File: src/rtl/uart_host_tx_pkg.sv
// Shared definitions for the host-side UART transmitter: FSM encodings, parity modes
// and the baud divider computation, kept in one place so the matching receiver can reuse them.
package uart_host_tx_pkg;

  localparam logic [2:0] ST_IDLE   = 3'd0;
  localparam logic [2:0] ST_START  = 3'd1;
  localparam logic [2:0] ST_DATA   = 3'd2;
  localparam logic [2:0] ST_PARITY = 3'd3;
  localparam logic [2:0] ST_STOP   = 3'd4;

  localparam int PARITY_NONE = 0;
  localparam int PARITY_EVEN = 1;
  localparam int PARITY_ODD  = 2;

  // Cycles per bit; truncating division, caller must keep the result >= 2.
  function automatic int baud_div(input int clk_hz, input int baud);
    return clk_hz / baud;
  endfunction

  function automatic logic parity_bit(input logic [7:0] b, input int mode);
    return (mode == PARITY_ODD) ? ~^b : ^b;
  endfunction

endpackage

File: src/rtl/uart_host_tx_if.sv
// Write-side bus of the UART transmitter: byte push handshake plus FIFO status flags.
interface uart_host_tx_if;
  logic       wr_en;
  logic [7:0] wr_data;
  logic       full;
  logic       empty;
  logic       overflow;

  modport master (output wr_en, output wr_data, input full, input empty, input overflow);
  modport slave  (input wr_en, input wr_data, output full, output empty, output overflow);
endinterface

File: src/rtl/uart_tx_fifo.sv
// Single-clock byte FIFO with registered full/empty flags and an overflow pulse.
// The head is read combinationally so the transmitter can load it in the same cycle it pops.
module uart_tx_fifo #(
  parameter int DEPTH_LOG2 = 4
) (
  input  logic       clk,
  input  logic       rst,
  input  logic       push_i,
  input  logic [7:0] push_data_i,
  input  logic       pop_i,
  output logic [7:0] head_o,
  output logic       full_o,
  output logic       empty_o,
  output logic       overflow_o
);
  localparam int DEPTH = 1 << DEPTH_LOG2;
  localparam logic [DEPTH_LOG2:0] FULL_CNT = {1'b1, {DEPTH_LOG2{1'b0}}};

  logic [7:0]            mem_q [DEPTH];
  logic [DEPTH_LOG2-1:0] wptr_q, rptr_q;
  logic [DEPTH_LOG2:0]   count_q, count_d;
  logic                  full_q, empty_q, overflow_q;
  logic                  push_ok, pop_ok;

  // full_q is the pre-edge flag, so a push while full is dropped even if a pop happens too.
  assign push_ok = push_i && !full_q;
  assign pop_ok  = pop_i && !empty_q;

  always_comb begin
    count_d = count_q;
    case ({push_ok, pop_ok})
      2'b10:   count_d = count_q + 1'b1;
      2'b01:   count_d = count_q - 1'b1;
      default: count_d = count_q;
    endcase
  end

  always_ff @(posedge clk) begin
    if (push_ok) mem_q[wptr_q] <= push_data_i;
  end

  always_ff @(posedge clk) begin
    if (rst) begin
      wptr_q     <= '0;
      rptr_q     <= '0;
      count_q    <= '0;
      full_q     <= 1'b0;
      empty_q    <= 1'b1;
      overflow_q <= 1'b0;
    end else begin
      if (push_ok) wptr_q <= wptr_q + 1'b1;
      if (pop_ok)  rptr_q <= rptr_q + 1'b1;
      count_q    <= count_d;
      full_q     <= (count_d == FULL_CNT);
      empty_q    <= (count_d == '0);
      overflow_q <= push_i && full_q;
    end
  end

  assign head_o     = mem_q[rptr_q];
  assign full_o     = full_q;
  assign empty_o    = empty_q;
  assign overflow_o = overflow_q;
endmodule

File: src/rtl/uart_host_tx.sv
// Buffered 8-N-1 UART transmitter (optional parity) driving a registered serial line.
// Back-to-back frames are sent with no idle gap while the FIFO holds data.
module uart_host_tx
  import uart_host_tx_pkg::*;
#(
  parameter int SYS_CLK_FREQ    = 100_000_000,
  parameter int BAUD_RATE       = 115200,
  parameter int FIFO_DEPTH_LOG2 = 4,
  parameter int PARITY_MODE     = 0
) (
  input  logic           clk,
  input  logic           rst,
  uart_host_tx_if.slave  wr_if,
  output logic           busy,
  output logic           tx
);
  localparam int BAUD_DIV = baud_div(SYS_CLK_FREQ, BAUD_RATE);
  localparam int CW       = $clog2(BAUD_DIV);
  localparam logic [CW-1:0] BAUD_LAST = CW'(BAUD_DIV - 1);

  logic [2:0]    state_q, state_d;
  logic [CW-1:0] baud_cnt_q, baud_cnt_d;
  logic [2:0]    bit_idx_q, bit_idx_d;
  logic [7:0]    shift_q, shift_d;
  logic          parity_q, parity_d;
  logic          tx_q, tx_d;
  logic          pop, baud_end, fifo_empty;
  logic [7:0]    head;

  uart_tx_fifo #(.DEPTH_LOG2(FIFO_DEPTH_LOG2)) u_fifo (
    .clk         (clk),
    .rst         (rst),
    .push_i      (wr_if.wr_en),
    .push_data_i (wr_if.wr_data),
    .pop_i       (pop),
    .head_o      (head),
    .full_o      (wr_if.full),
    .empty_o     (fifo_empty),
    .overflow_o  (wr_if.overflow)
  );

  assign wr_if.empty = fifo_empty;
  assign baud_end    = (baud_cnt_q == BAUD_LAST);

  always_comb begin
    state_d    = state_q;
    baud_cnt_d = baud_cnt_q + 1'b1;
    bit_idx_d  = bit_idx_q;
    shift_d    = shift_q;
    parity_d   = parity_q;
    pop        = 1'b0;
    case (state_q)
      ST_IDLE: begin
        baud_cnt_d = '0;
        if (!fifo_empty) begin
          pop       = 1'b1;
          shift_d   = head;
          parity_d  = parity_bit(head, PARITY_MODE);
          bit_idx_d = '0;
          state_d   = ST_START;
        end
      end
      ST_START: begin
        if (baud_end) begin
          baud_cnt_d = '0;
          bit_idx_d  = '0;
          state_d    = ST_DATA;
        end
      end
      ST_DATA: begin
        if (baud_end) begin
          baud_cnt_d = '0;
          shift_d    = shift_q >> 1;
          if (bit_idx_q == 3'd7) state_d = (PARITY_MODE != PARITY_NONE) ? ST_PARITY : ST_STOP;
          else                   bit_idx_d = bit_idx_q + 1'b1;
        end
      end
      ST_PARITY: begin
        if (baud_end) begin
          baud_cnt_d = '0;
          state_d    = ST_STOP;
        end
      end
      ST_STOP: begin
        if (baud_end) begin
          baud_cnt_d = '0;
          // Chain straight into the next start bit when more data is queued.
          if (!fifo_empty) begin
            pop       = 1'b1;
            shift_d   = head;
            parity_d  = parity_bit(head, PARITY_MODE);
            bit_idx_d = '0;
            state_d   = ST_START;
          end else begin
            state_d = ST_IDLE;
          end
        end
      end
      default: begin
        baud_cnt_d = '0;
        state_d    = ST_IDLE;
      end
    endcase
  end

  // Line level follows the current state one cycle later, keeping the pin purely registered.
  always_comb begin
    case (state_q)
      ST_START:  tx_d = 1'b0;
      ST_DATA:   tx_d = shift_q[0];
      ST_PARITY: tx_d = parity_q;
      default:   tx_d = 1'b1;
    endcase
  end

  always_ff @(posedge clk) begin
    if (rst) begin
      state_q    <= ST_IDLE;
      baud_cnt_q <= '0;
      bit_idx_q  <= '0;
      shift_q    <= '0;
      parity_q   <= 1'b0;
      tx_q       <= 1'b1;
    end else begin
      state_q    <= state_d;
      baud_cnt_q <= baud_cnt_d;
      bit_idx_q  <= bit_idx_d;
      shift_q    <= shift_d;
      parity_q   <= parity_d;
      tx_q       <= tx_d;
    end
  end

  assign busy = (state_q != ST_IDLE);
  assign tx   = tx_q;
endmodule

File: src/flat_wrapper.sv
// flat-port wrapper written by rule: the top's interface ports become plain ports
module uart_host_tx_flat import uart_host_tx_pkg::*;
#(
  parameter int SYS_CLK_FREQ    = 100_000_000,
  parameter int BAUD_RATE       = 115200,
  parameter int FIFO_DEPTH_LOG2 = 4,
  parameter int PARITY_MODE     = 0
)
  (clk, rst, busy, tx, wr_if_wr_en, wr_if_wr_data, wr_if_full, wr_if_empty, wr_if_overflow);
  uart_host_tx_if wr_if_i ();
  input  logic clk;
  input  logic rst;
  output logic busy;
  output logic tx;
  input wire logic [$bits(wr_if_i.wr_en)-1:0] wr_if_wr_en;
  input wire logic [$bits(wr_if_i.wr_data)-1:0] wr_if_wr_data;
  output wire logic [$bits(wr_if_i.full)-1:0] wr_if_full;
  output wire logic [$bits(wr_if_i.empty)-1:0] wr_if_empty;
  output wire logic [$bits(wr_if_i.overflow)-1:0] wr_if_overflow;
  assign wr_if_i.wr_en = wr_if_wr_en;
  assign wr_if_i.wr_data = wr_if_wr_data;
  assign wr_if_full = wr_if_i.full;
  assign wr_if_empty = wr_if_i.empty;
  assign wr_if_overflow = wr_if_i.overflow;
  uart_host_tx #(.SYS_CLK_FREQ(SYS_CLK_FREQ), .BAUD_RATE(BAUD_RATE), .FIFO_DEPTH_LOG2(FIFO_DEPTH_LOG2), .PARITY_MODE(PARITY_MODE)) u_core (.clk(clk), .rst(rst), .wr_if(wr_if_i), .busy(busy), .tx(tx));
endmodule
File: config.mk
export PLATFORM = asap7
export DESIGN_NAME = uart_host_tx_flat
export DESIGN_NICKNAME = d
export VERILOG_FILES = /design/src/rtl/uart_host_tx_pkg.sv /design/src/rtl/uart_host_tx_if.sv /design/src/rtl/uart_tx_fifo.sv /design/src/rtl/uart_host_tx.sv /design/src/flat_wrapper.sv
export SDC_FILE = /design/constraint.sdc
export NUM_CORES = 1
export LEC_CHECK = 0
export ABC_CLOCK_PERIOD_IN_PS = 474
export BUFFER_PORTS_ARGS = -buffer_cell BUFx2_ASAP7_75t_R
export CORE_UTILIZATION = 55
export CORNER = TC
export DETAILED_ROUTE_END_ITERATION = 10
export PLACE_DENSITY_LB_ADDON = 0.1
export RECOVER_POWER = 50
export SLEW_MARGIN = 10
export SYNTH_ARGS = -nofsm -noshare
export SYNTH_HDL_FRONTEND = slang
export SYNTH_SLANG_ARGS = --single-unit
File: constraint.sdc
# times in ps, capacitances in fF
create_clock -name clk -period 474 [get_ports clk]
set_input_delay 118.5 -clock clk [delete_from_list [all_inputs] [get_ports clk]]
set_output_delay 118.5 -clock clk [all_outputs]
set_load 2 [all_outputs]
==> impl_results.md, run 1 <==
- Core footprint: 214 sq um
- Routed wl M4: about 130 um
- DRT M2 WL: slightly below 900 um
- # diodes: 0
- Setup Skew: approximately 6.4 ps
- Synth top cells by count: DFFHQNx1 (174), AO21x1 (119), AND2x2 (95)
- Peak VDD IR: 3.88 mV
- Largest net degree at the start of global routing: 33
- Chip width: roughly 17 um
- Post-Syn Instances: around 900
- Grt total ovfl: 0
- Yosys top cell by area: DFFHQNx1
- Post-route insts no fill: between 900 and 1,000
- Mapped Avg Cell Area: around 0.13 sq um
- FF-to-FF Start: u_core.baud_cnt_q[3]$_SDFF_PP0_
- H-tree depth: 4
- Status: complete, no violations
- Slew HR: 42.9%
- Main synth FF type: DFFHQNx1
- Req. time, crit path: 544 ps
- Total Routing Usage GR: just over 9%
- Die area: ~280 sq um
- CTS tree: done
- Cell Area, Synth: approximately 120 sq um
- F_max: between 2000 and 2500 MHz
- Vias per inst: ~7.4
- Sequential area share after synthesis: 42.6%
- Type of origin of the critical path: flip-flop
- Async set-reset flop share out of synthesis: 0%
- DRT Pass-1 Iters: 4
- Type of the most critical hold path: input port to flip-flop
- Net count after synthesis: about 910
- Setup TNS Final: 0 ps
- Critical path class: flip-flop to flip-flop
- Seq cells post-synth: 174
- Count leader, synth: DFFHQNx1
- Worst-Margin Slew: between 150 and 200 ps
- Clock sink total: ~170
- Root Buffer: BUFx4
- Clock insertion delay at the later pin of the skew report: 85 ps
- Synth unique cells: 39
- Clock transition at path regs: about 17 ps
- Cell count of the worst hold path: 2
- Critical Path AT: between 400 and 500 ps
- ANT nets after route: 0
- Crit path max fanout: 7
- Max-Cap Viols: 0
- Drt total wl: approximately 2100 um
- Initial core utilization: a little under three fifths
- Post-cts resize count: 0
- FP Rows: 54
- Detailed router's first-iteration violation count: roughly 160
- Placed cells: between 900 and 1,000
- Post-layout util: between 50% and 60%
- Layout Area Growth over Synthesis: 4.33%
- Max Slew Vio Count: 0
- Final period util: between 80% and 90%
- GPL Wtd Cong: ~0.57
- Synth top area cells: DFFHQNx1 (43%), AO21x1 (8.7%), AND2x2 (7.0%), NOR2x1 (6.3%), OA21x2 (6.3%)
- Worst R2R Path Depth: 11
- Ys Warns: 1
- WL per Instance: 2.10 um
- Synth top area share: a little over two fifths
- Residual DRC: 0
- R2R Setup Slk: 66 ps
- Tmin final: around 410 ps
- Static Leak: 117 nW
- M3 wire length: between 1000 and 1500 um
- WHS Endpoint: u_core.u_fifo.overflow_o$_SDFF_PP0_
- DR vias: around 7,300
- Chip height: between 15 and 20 um
- Dpl hpwl: between 1000 and 1500 um
- Cell area after layout: about 120 sq um
- Endpoints failing setup: 0
- # hold bufs at CTS: 0
- Final nets: around 880
- Power Density: about 12,000 nW/um^2
- Num ports: 16
- Crit path capture type: flip-flop
- First-pass GRT wire length: 3350 um
- Worst hold path startpoint: wr_if_wr_en
- Dpl cell area: between 100 and 150 sq um
- Final hold viol count: 0
- Setup bufs post-CTS: 0
- Max Root-Sink Buffers: 2
- Total CTS buffers: 17
- Unrepaired setup endpoints after global routing: false
- Number of global-route vias before repair: around 6,900
- R2R Path End: u_core.u_fifo.full_o$_SDFF_PP0_
- Ratio of cells with drive above 1 in the final layout: slightly below 30%
- Port Buf Inserts: 15
placed cells by master (no fill, tap or decap), types with 2 or more instances in the layout:
cell type	synthesis	final
NAND2x1	81	82
OA21x2	73	73
AOI22x1	2	2
INVx1	26	25
BUFx3	4	3
OAI21x1	4	4
BUFx6f	2	2
NOR2x1	86	86
XNOR2x1	3	3
AOI21x1	26	26
AND3x1	26	26
OR5x1	2	2
XNOR2x2	11	11
BUFx2	64	19
AO21x1	119	119
OA31x2	7	7
OA211x2	5	5
INVx5	0	2
BUFx24	0	3
OR4x1	3	3
AO22x1	30	30
OR3x1	31	31
XOR2x2	6	6
BUFx4f	1	3
AND4x1	4	4
DFFHQNx1	174	173
BUFx10	0	17
AND2x2	95	95
OR2x2	4	4
metal layers:
| metal | global-route usage, % | vias to the layer above | share of wire [%] |
|---|---|---|---|
| M6 | 0 | 0 | 0 |
| M3 | 19.3 | 233 | 51 |
| M7 | 0 | - | 0 |
| M5 | 1.65 | 0 | 1.2 |
| M1 | - | 2949 | - |
| M2 | 21.6 | 4113 | 42 |
| M4 | 2.28 | 25 | 6.1 |
critical path: stages (launching register included):
cell	delay (ps)
DFFHQNx1	66
NAND2x1	13
OR5x1	50
NOR2x1	18
OA211x2	44
AND2x4	29
FAx1	30
OR3x1	38
OA21x2	18
XNOR2x2	30
OA211x2	29
AND3x2	28
how the worst max path moves through the flow:
stage	slack (ps)	end	from
6_report	66	u_core.u_fifo.full_o$_SDFF_PP0_	u_core.baud_cnt_q[3]$_SDFF_PP0_
5_1_grt	55	u_core.u_fifo.full_o$_SDFF_PP0_	u_core.baud_cnt_q[3]$_SDFF_PP0_
4_1_cts	66	u_core.u_fifo.full_o$_SDFF_PP0_	u_core.baud_cnt_q[3]$_SDFF_PP0_
3_5_place_dp	65	u_core.u_fifo.full_o$_SDFF_PP0_	u_core.baud_cnt_q[3]$_SDFF_PP0_
3_3_place_gp	70	u_core.u_fifo.full_o$_SDFF_PP0_	u_core.baud_cnt_q[3]$_SDFF_PP0_
2_1_floorplan	80	u_core.u_fifo.full_o$_SDFF_PP0_	u_core.baud_cnt_q[3]$_SDFF_PP0_
through the flow:
| stage | hold WS, ps | worst slack (ps) | total power, mW |
|---|---|---|---|
| final | 52.8 | 65.6 | 1.52 |
| after global routing | 48.1 | 54.5 | 1.57 |
| after CTS | 50.0 | 66.1 | 1.53 |
| after detailed placement | 53.4 | 65.2 | 1.14 |
| after global placement | 52.7 | 70.0 | 1.13 |
| after floorplan | 51.4 | 80.5 | 1.10 |
area by class of cell:
cell class | count | area (sq um)
clock buffers | 27 | 5.45
clock inverters | 4 | 0.394
fillers | 1116 | 89.8
inverters | 26 | 1.15
multi-input cells | 630 | 61.7
flip-flops and latches | 174 | 50.8
well taps | 108 | 3.15
repair buffers | 21 | 1.72
cells by family after synthesis:
logic type / count (synthesis) / share of synthesized area [%]
buf+inv: 98 / 5.59
xor+xnor: 20 / 2.73
simple gates: 339 / 25.3
fa+ha+maj: 1 / 0.171
compound gates: 270 / 23.7
flops: 174 / 42.6
state kept, by name, indices dropped and copies added (netlist names), named ones only:
register and count:
u_core.u_fifo.full_o 1, u_core.parity_q 1, u_core.shift_q 8, u_core.bit_idx_q 3, u_core.u_fifo.count_q 5, u_core.baud_cnt_q 10, u_core.u_fifo.rptr_q 4, u_core.state_q 3
u_core.u_fifo.wptr_q 4, u_core.u_fifo.overflow_o 1, u_core.u_fifo.mem_q 128, u_core.tx 1, u_core.u_fifo.empty_o 1
report_power, final:
group          internal (mW)  leakage [nW]  switching, mW
Combinational          0.275          71.0          0.215
Sequential             0.572          37.9         0.0579
Clock                  0.242          8.59          0.161
Total                   1.09           117          0.434
(Power assumes the default switching activity.)
==> inputs of run 2 (changes only) <==
SYNTH_HIERARCHICAL = 1   (was default)
SYNTH_MINIMUM_KEEP_SIZE = 0   (was default)
==> run 2 against run 1 <==
  * Synthesized area rose by 5.5%
  * Sequential share of layout area down 1.6 points
  * Critical path depth is 1 higher
==> impl_results.md, run 2 <==
- Synth unique cells: 46 (+18%)
- Async set-reset flop share out of synthesis: 0% (unchanged)
- Slew HR: 48.1% (+5.2 points)
- Root Buffer: BUFx4
- Detailed router's first-iteration violation count: 166 (+5.7%)
- Final nets: 953 (+8.0%)
- Count leader, synth: DFFHQNx1
- Register area: 50.8 sq um (about the same)
- Tmin final: 442 ps (+33.8 ps)
- GPL Wtd Cong: 0.576 (+1.8%)
- Dpl hpwl: 1470 um (+6.2%)
- Chip height: 17.1 um (+2.4%)
- Largest register by flop count: u_core/u_fifo/mem_q
- Setup TNS Final: 0 ps (unchanged)
- Net count after synthesis: 979 (+7.1%)
- Filler cells: 1,146 (+2.7%)
- Post-cts resize count: 0 (unchanged)
- Clock transition at path regs: 19 ps (+2 ps)
- CTS tree: done
- FF-to-FF Start: u_core/baud_cnt_q[0]$_SDFF_PP0_
- Req. time, crit path: 545 ps (about the same)
- Residual DRC: 0 (unchanged)
- Core footprint: 224 sq um (+4.5%)
- Setup Skew: 6.76 ps (+0.369 ps)
- Synth top area cells: DFFHQNx1 (40%), NAND2x1 (10%), OA21x2 (7.2%), AO21x1 (6.1%), OA211x2 (5.5%)
- Power Density: 12,000 nW/um^2 (-2.2%)
- Worst-Margin Slew: 166 ps (-16.5 ps)
- Final period util: 93.3% (+7.1 points)
- Type of the most critical hold path: input port to flip-flop
- Critical path class: flip-flop to flip-flop
- Multi-input gate area: 63.0 sq um (+2.0%)
- Worst R2R Path Depth: 12 (+1)
- Post-Syn Instances: 967 (+7.2%)
- Total CTS buffers: 17 (unchanged)
- First-pass GRT wire length: 3550 um (+6.0%)
- Clock sink total: 174 (unchanged)
- Initial core utilization: 56.2% (+0.52 points)
- F_max: 2260 MHz (-7.6%)
- Final hold viol count: 0 (unchanged)
- Max FFs per register: 128 (unchanged)
- Num ports: 16 (unchanged)
- Ratio of cells with drive above 1 in the final layout: 28.3% (-1.2 points)
- WL per Instance: 2.11 um (+0.15%)
- Type of origin of the critical path: flip-flop
- ANT nets after route: 0 (unchanged)
- # hold bufs at CTS: 0 (unchanged)
- Clock insertion delay at the later pin of the skew report: 86 ps (about the same)
- Setup bufs post-CTS: 0 (unchanged)
- Chip width: 17.1 um (+2.4%)
- Seq cells post-synth: 174 (unchanged)
- Largest net degree at the start of global routing: 49 (+48%)
- Number of global-route vias before repair: 7,212 (+5.0%)
- Mapped Avg Cell Area: 0.130 sq um (-1.6%)
- Endpoints failing setup: 0 (unchanged)
- Ys Warns: 34 (+33)
- H-tree depth: 4 (unchanged)
- DRT Pass-1 Iters: 3 (-1)
- Synth top cells by count: DFFHQNx1 (174), NAND2x1 (145), OA21x2 (89)
- Layout Area Growth over Synthesis: 3.11%
- Crit path max fanout: 10 (+3)
- Peak VDD IR: 5.59 mV (+44%)
- Total Routing Usage GR: 9.16% (-0.091 points)
- Cell Area, Synth: 126 sq um (+5.5%)
- Worst hold path startpoint: wr_if_wr_en
- WHS Endpoint: u_core/u_fifo/overflow_o$_SDFF_PP0_
- FP Rows: 55 (+1.9%)
- Critical Path AT: 513 ps (+35 ps)
- Commonest non-fill, non-tap cell in the layout: DFFHQNx1
- Max-Cap Viols: 0 (unchanged)
- Total chip power: 1.55 mW (+2.0%)
- Synth top area share: 40.4% (-2.2 points)
- DR vias: 7,927 (+8.3%)
- Max Root-Sink Buffers: 2 (unchanged)
- Vias per inst: 7.45 (+0.76%)
- Crit path capture type: flip-flop
- Unrepaired setup endpoints after global routing: false
- Sequential area share after synthesis: 40.4% (-2.2 points)
- # diodes: 0 (unchanged)
- Die area: 293 sq um (+4.8%)
- Max Slew Vio Count: 0 (unchanged)
- R2R Setup Slk: 32 ps (-34 ps)
- Static Leak: 118 nW (+0.85%)
- Main synth FF type: DFFHQNx1
- Status: complete, no violations
- Grt total ovfl: 0 (unchanged)
- R2R Path End: u_core/u_fifo/full_o$_SDFF_PP0_
- Yosys top cell by area: DFFHQNx1
- Cell count of the worst hold path: 2 (unchanged)
- Drt total wl: 2240 um (+7.6%)
- Port Buf Inserts: 15 (unchanged)
- Biggest regs: u_core/u_fifo/mem_q (128), u_core/baud_cnt_q (10), u_core/shift_q (8)
- Most frequent cells in the layout: DFFHQNx1 (173), NAND2x1 (148), OA21x2 (89)
## run 2: changes by cell type in the layout (fill, tap and decap cells not counted), moves of 29 or more
cell,previous run,this run
AND2x2,95,15
AO21x1,119,87
AO22x1,30,1
INVx1,25,82
NAND2x1,82,148
NOR2x1,86,54
OA211x2,5,59
## run 2: cells by family (layout without fill, tap and decap cells)
logic type,count (synthesis),in the layout,synth area share (%)
fa+ha+maj,1,1,0.162
simple gates,344,344,24.9
buf+inv,156,143,9.16
xor+xnor,19,19,2.44
compound gates,273,273,23.0
flops,174,174,40.4
## run 2: worst max path at each step
stage / startpoint / to / slack [ps] / cells past startpoint
after floorplan: u_core/state_q[0]$_SDFFE_PP0P_ / u_core/u_fifo/full_o$_SDFF_PP0_ / 30 / 14
after global placement: u_core/baud_cnt_q[0]$_SDFF_PP0_ / u_core/u_fifo/full_o$_SDFF_PP0_ / 45 / 12
after detailed placement: u_core/baud_cnt_q[0]$_SDFF_PP0_ / u_core/u_fifo/full_o$_SDFF_PP0_ / 34 / 12
after CTS: u_core/baud_cnt_q[0]$_SDFF_PP0_ / u_core/u_fifo/full_o$_SDFF_PP0_ / 35 / 12
after global routing: u_core/baud_cnt_q[0]$_SDFF_PP0_ / u_core/u_fifo/full_o$_SDFF_PP0_ / 18 / 12
final: u_core/baud_cnt_q[0]$_SDFF_PP0_ / u_core/u_fifo/full_o$_SDFF_PP0_ / 32 / 12
## run 2: cell type report
class	count	share of cell area, %
Multi-Input combinational cell	637	48.6
Sequential cell	174	39.2
Clock buffer	19	2.99
Inverter	84	2.90
Tap cell	110	2.47
Clock inverter	13	2.18
Timing Repair Buffer	27	1.71
## run 2: report_power, final
| group | total, mW | switching [mW] | internal, mW |
|---|---|---|---|
| Clock | 0.388 | 0.195 | 0.192 |
| Sequential | 0.628 | 0.0622 | 0.566 |
| Combinational | 0.537 | 0.241 | 0.296 |
| Total | 1.55 | 0.499 | 1.05 |
## run 2: metal layers
| metal | GRT usage (%) | wire, um |
|---|---|---|
| M2 | 22.1 | 945 |
| M3 | 18.9 | 1140 |
| M4 | 1.76 | 124 |
| M5 | 1.64 | 29 |
| M6 | 0 | 0 |
| M7 | 0 | 0 |
## run 2: per-stage QoR
step	instance area [sq um]	setup WS [ps]	cells	hold slack, ps	utilization, %
6_report	130	31.8	1064	51.7	57.9
5_1_grt	130	18.3	1064	46.0	57.9
4_1_cts	130	34.5	1064	51.7	58.2
3_5_place_dp	123	34.0	1032	61.5	55.2
3_3_place_gp	123	44.8	1032	59.9	55.2
2_1_floorplan	126	30.0	967	57.6	-
## run 2: critical path, cell delays in order, from the launching register on
cell and delay, ps:
DFFHQNx1 72, OR4x1 48, OR2x2 29, OA22x2 28, INVx1 23, NAND2x2 29
NOR2x2 20, FAx1 37, INVx1 22, AND4x1 32, OR4x1 24, OA21x2 26
AND4x2 35
==> inputs of run 3 (changes only) <==
ABC_CLOCK_PERIOD_IN_PS = 550   (was 474)
GPL_ROUTABILITY_DRIVEN = 0   (was default)
clock period = 550 ps   (was 474 ps; I/O delays follow)
==> run 3 against run 2 <==
  * Cell area is 1.3% lower
  * Power is 14% lower
  * Global-route usage hardly changed
  * Utilization is 0.77 points lower
  * Worst setup slack better by 48 ps
  * Non-clock buffer count is 6 lower
  * Wire length is 1.2% lower
  * Largest power group unchanged
  * Flip-flop and latch count stayed put
  * Sequential share of layout area is 0.53 points higher
==> impl_results.md, run 3 (synthesis gave the netlist of run 2 again) <==
- Number of global-route vias before repair: 7,215 (+0.042%)
- Clock sink total: 174 (unchanged)
- Slew HR: 27.1% (-21 points)
- # hold bufs at CTS: 0 (unchanged)
- FP Rows: 55 (unchanged)
- Setup bufs post-CTS: 0 (unchanged)
- R2R Setup Slk: 80 ps (+48 ps)
- Endpoints failing setup: 0 (unchanged)
- Largest net degree at the start of global routing: 75 (+53%)
- Critical path class: flip-flop to flip-flop
- Final nets: 947 (-0.63%)
- Type of origin of the critical path: flip-flop
- Status: complete, no violations
- Seq pwr share: 40.4% (about the same)
- Filler cells: 1,152 (+0.52%)
- Setup ws final: 80.2 ps (+48.4 ps)
- Grt total ovfl: 0 (unchanged)
- Vias per inst: 7.44 (-0.14%)
- Unrepaired setup endpoints after global routing: false
- H-tree depth: 4 (unchanged)
- # diodes: 0 (unchanged)
- Initial core utilization: 56.2% (unchanged)
- Dpl hpwl: 1470 um (-0.13%)
- Clock insertion delay at the later pin of the skew report: 87 ps (about the same)
- Max-Cap Viols: 0 (unchanged)
- Root Buffer: BUFx4
- Num ports: 16 (unchanged)
- Setup Skew: 7.66 ps (+0.899 ps)
- Detailed router's first-iteration violation count: 162 (-2.4%)
- Req. time, crit path: 621 ps (+76 ps)
- Total CTS buffers: 17 (unchanged)
- WL per Instance: 2.09 um (-0.59%)
- Sw Ratio: 30.8% (-1.3 points)
- Max FFs per register: 128 (unchanged)
- Multi-input gate area: 63.0 sq um (+0.12%)
- F_max: 2130 MHz (-5.9%)
- Ratio of cells with drive above 1 in the final layout: 28.0% (-0.32 points)
- Layout Area Growth over Synthesis: 1.74%
- Worst-Margin Slew: 233 ps (+67.3 ps)
- Final hold viol count: 0 (unchanged)
- Max Root-Sink Buffers: 2 (unchanged)
- Type of the most critical hold path: flip-flop to flip-flop
- Tmin final: 470 ps (+27.6 ps)
- Drt total wl: 2210 um (-1.2%)
- Place WS: 84.2 ps (+50.1 ps)
- ANT nets after route: 0 (unchanged)
- DRT Pass-1 Iters: 5 (+2)
- Post-cts resize count: 0 (unchanged)
- Port Buf Inserts: 15 (unchanged)
- Residual DRC: 0 (unchanged)
- Core footprint: 224 sq um (unchanged)
- Final period util: 85.4% (-7.9 points)
- Largest register by flop count: u_core/u_fifo/mem_q
- Crit path max fanout: 11 (+1)
- Power Density: 10,400 nW/um^2 (-13%)
- Peak VDD IR: 3.47 mV (-38%)
- Total chip power: 1.34 mW (-14%)
- Chip height: 17.1 um (unchanged)
- DR vias: 7,864 (-0.79%)
- Setup TNS Final: 0 ps (unchanged)
- Static Leak: 117 nW (-0.84%)
- Clock transition at path regs: 17 ps (about the same)
- Internal: 924 uW (-12%)
- Most frequent cells in the layout: DFFHQNx1 (173), NAND2x1 (147), OA21x2 (89)
- Total Routing Usage GR: 9.14% (-0.021 points)
- Crit path capture type: flip-flop
- First-pass GRT wire length: 3530 um (-0.70%)
- Register area: 50.8 sq um (unchanged)
- Comb pwr share: 34.7% (about the same)
- Biggest regs: u_core/u_fifo/mem_q (128), u_core/baud_cnt_q (10), u_core/shift_q (8)
- Die area: 293 sq um (unchanged)
- Clock share of power: 24.9% (about the same)
- Critical Path AT: 541 ps (+27 ps)
- Max Slew Vio Count: 0 (unchanged)
- Chip width: 17.1 um (unchanged)
- Commonest non-fill, non-tap cell in the layout: DFFHQNx1
- Total net switching power: 411 uW (-18%)
- CTS tree: done
run 3: cell count changes in the layout (fill, tap and decap cells not counted), moves of 2 or more:
| cell | before | now |
|---|---|---|
| BUFx3 | 7 | 3 |
| BUFx4f | 0 | 3 |
| CKINVDCx6p67 | 3 | 0 |
| CKINVDCx8 | 2 | 0 |
| INVx3 | 1 | 3 |
run 3: through the flow:
stage                     hold WS (ps)  cell area (sq um)  cells  utilization [%]
after floorplan                   57.6                126    967                -
after global placement            60.1                123   1026             54.9
after detailed placement          61.2                123   1026             54.9
after CTS                         61.2                128   1057             57.4
after global routing              64.6                128   1057             57.2
final                             61.1                128   1057             57.2
run 3: path summary, 6_finish.rpt:
path,start,endpoint,cells after the start
max,u_core/baud_cnt_q[0]$_SDFF_PP0_,u_core/u_fifo/full_o$_SDFF_PP0_,12
min,u_core/u_fifo/count_q[1]$_SDFF_PP0_,u_core/u_fifo/count_q[1]$_SDFF_PP0_,1
max reg2reg,u_core/baud_cnt_q[0]$_SDFF_PP0_,u_core/u_fifo/full_o$_SDFF_PP0_,12
min reg2reg,u_core/u_fifo/count_q[1]$_SDFF_PP0_,u_core/u_fifo/count_q[1]$_SDFF_PP0_,1
run 3: layout make-up:
class / count / area share (%)
clock buffer: 23 / 3.65
clock inverter: 8 / 0.638
multi-input combinational: 637 / 49.3
tap: 110 / 2.51
sequential: 174 / 39.7
inverter: 84 / 2.94
timing repair buffer: 21 / 1.29
run 3: power by group through the flow:
| stage | logic (mW) | registers, mW | clock network (mW) |
|---|---|---|---|
| CTS | 0.464 | 0.540 | 0.336 |
| global placement | 0.458 | 0.553 | 0 |
| detailed placement | 0.463 | 0.553 | 0 |
| finish | 0.463 | 0.540 | 0.333 |
| floorplan | 0.437 | 0.545 | 0 |
| global route | 0.483 | 0.543 | 0.347 |
run 3: routing by layer:
metal / wire (um) / vias up / share of wire [%] / track usage, %
M2: 923 / 4367 / 42 / 21.0
M3: 1140 / 291 / 52 / 19.4
M1: - / 3173 / - / -
M7: 0 / - / 0 / 0
M6: 0 / 0 / 0 / 0
M5: 32 / 0 / 1.4 / 1.98
M4: 114 / 33 / 5.1 / 1.93
run 3: critical path, cell delays in order, from the launching register on:
cell and delay (ps):
DFFHQNx1 71, OR4x1 48, OR2x2 30, OA22x2 43, INVx1 32, NAND2x2 29
NOR2x2 21, FAx1 40, INVx1 23, AND4x1 33, OR4x1 23, OA21x2 26
AND4x2 35
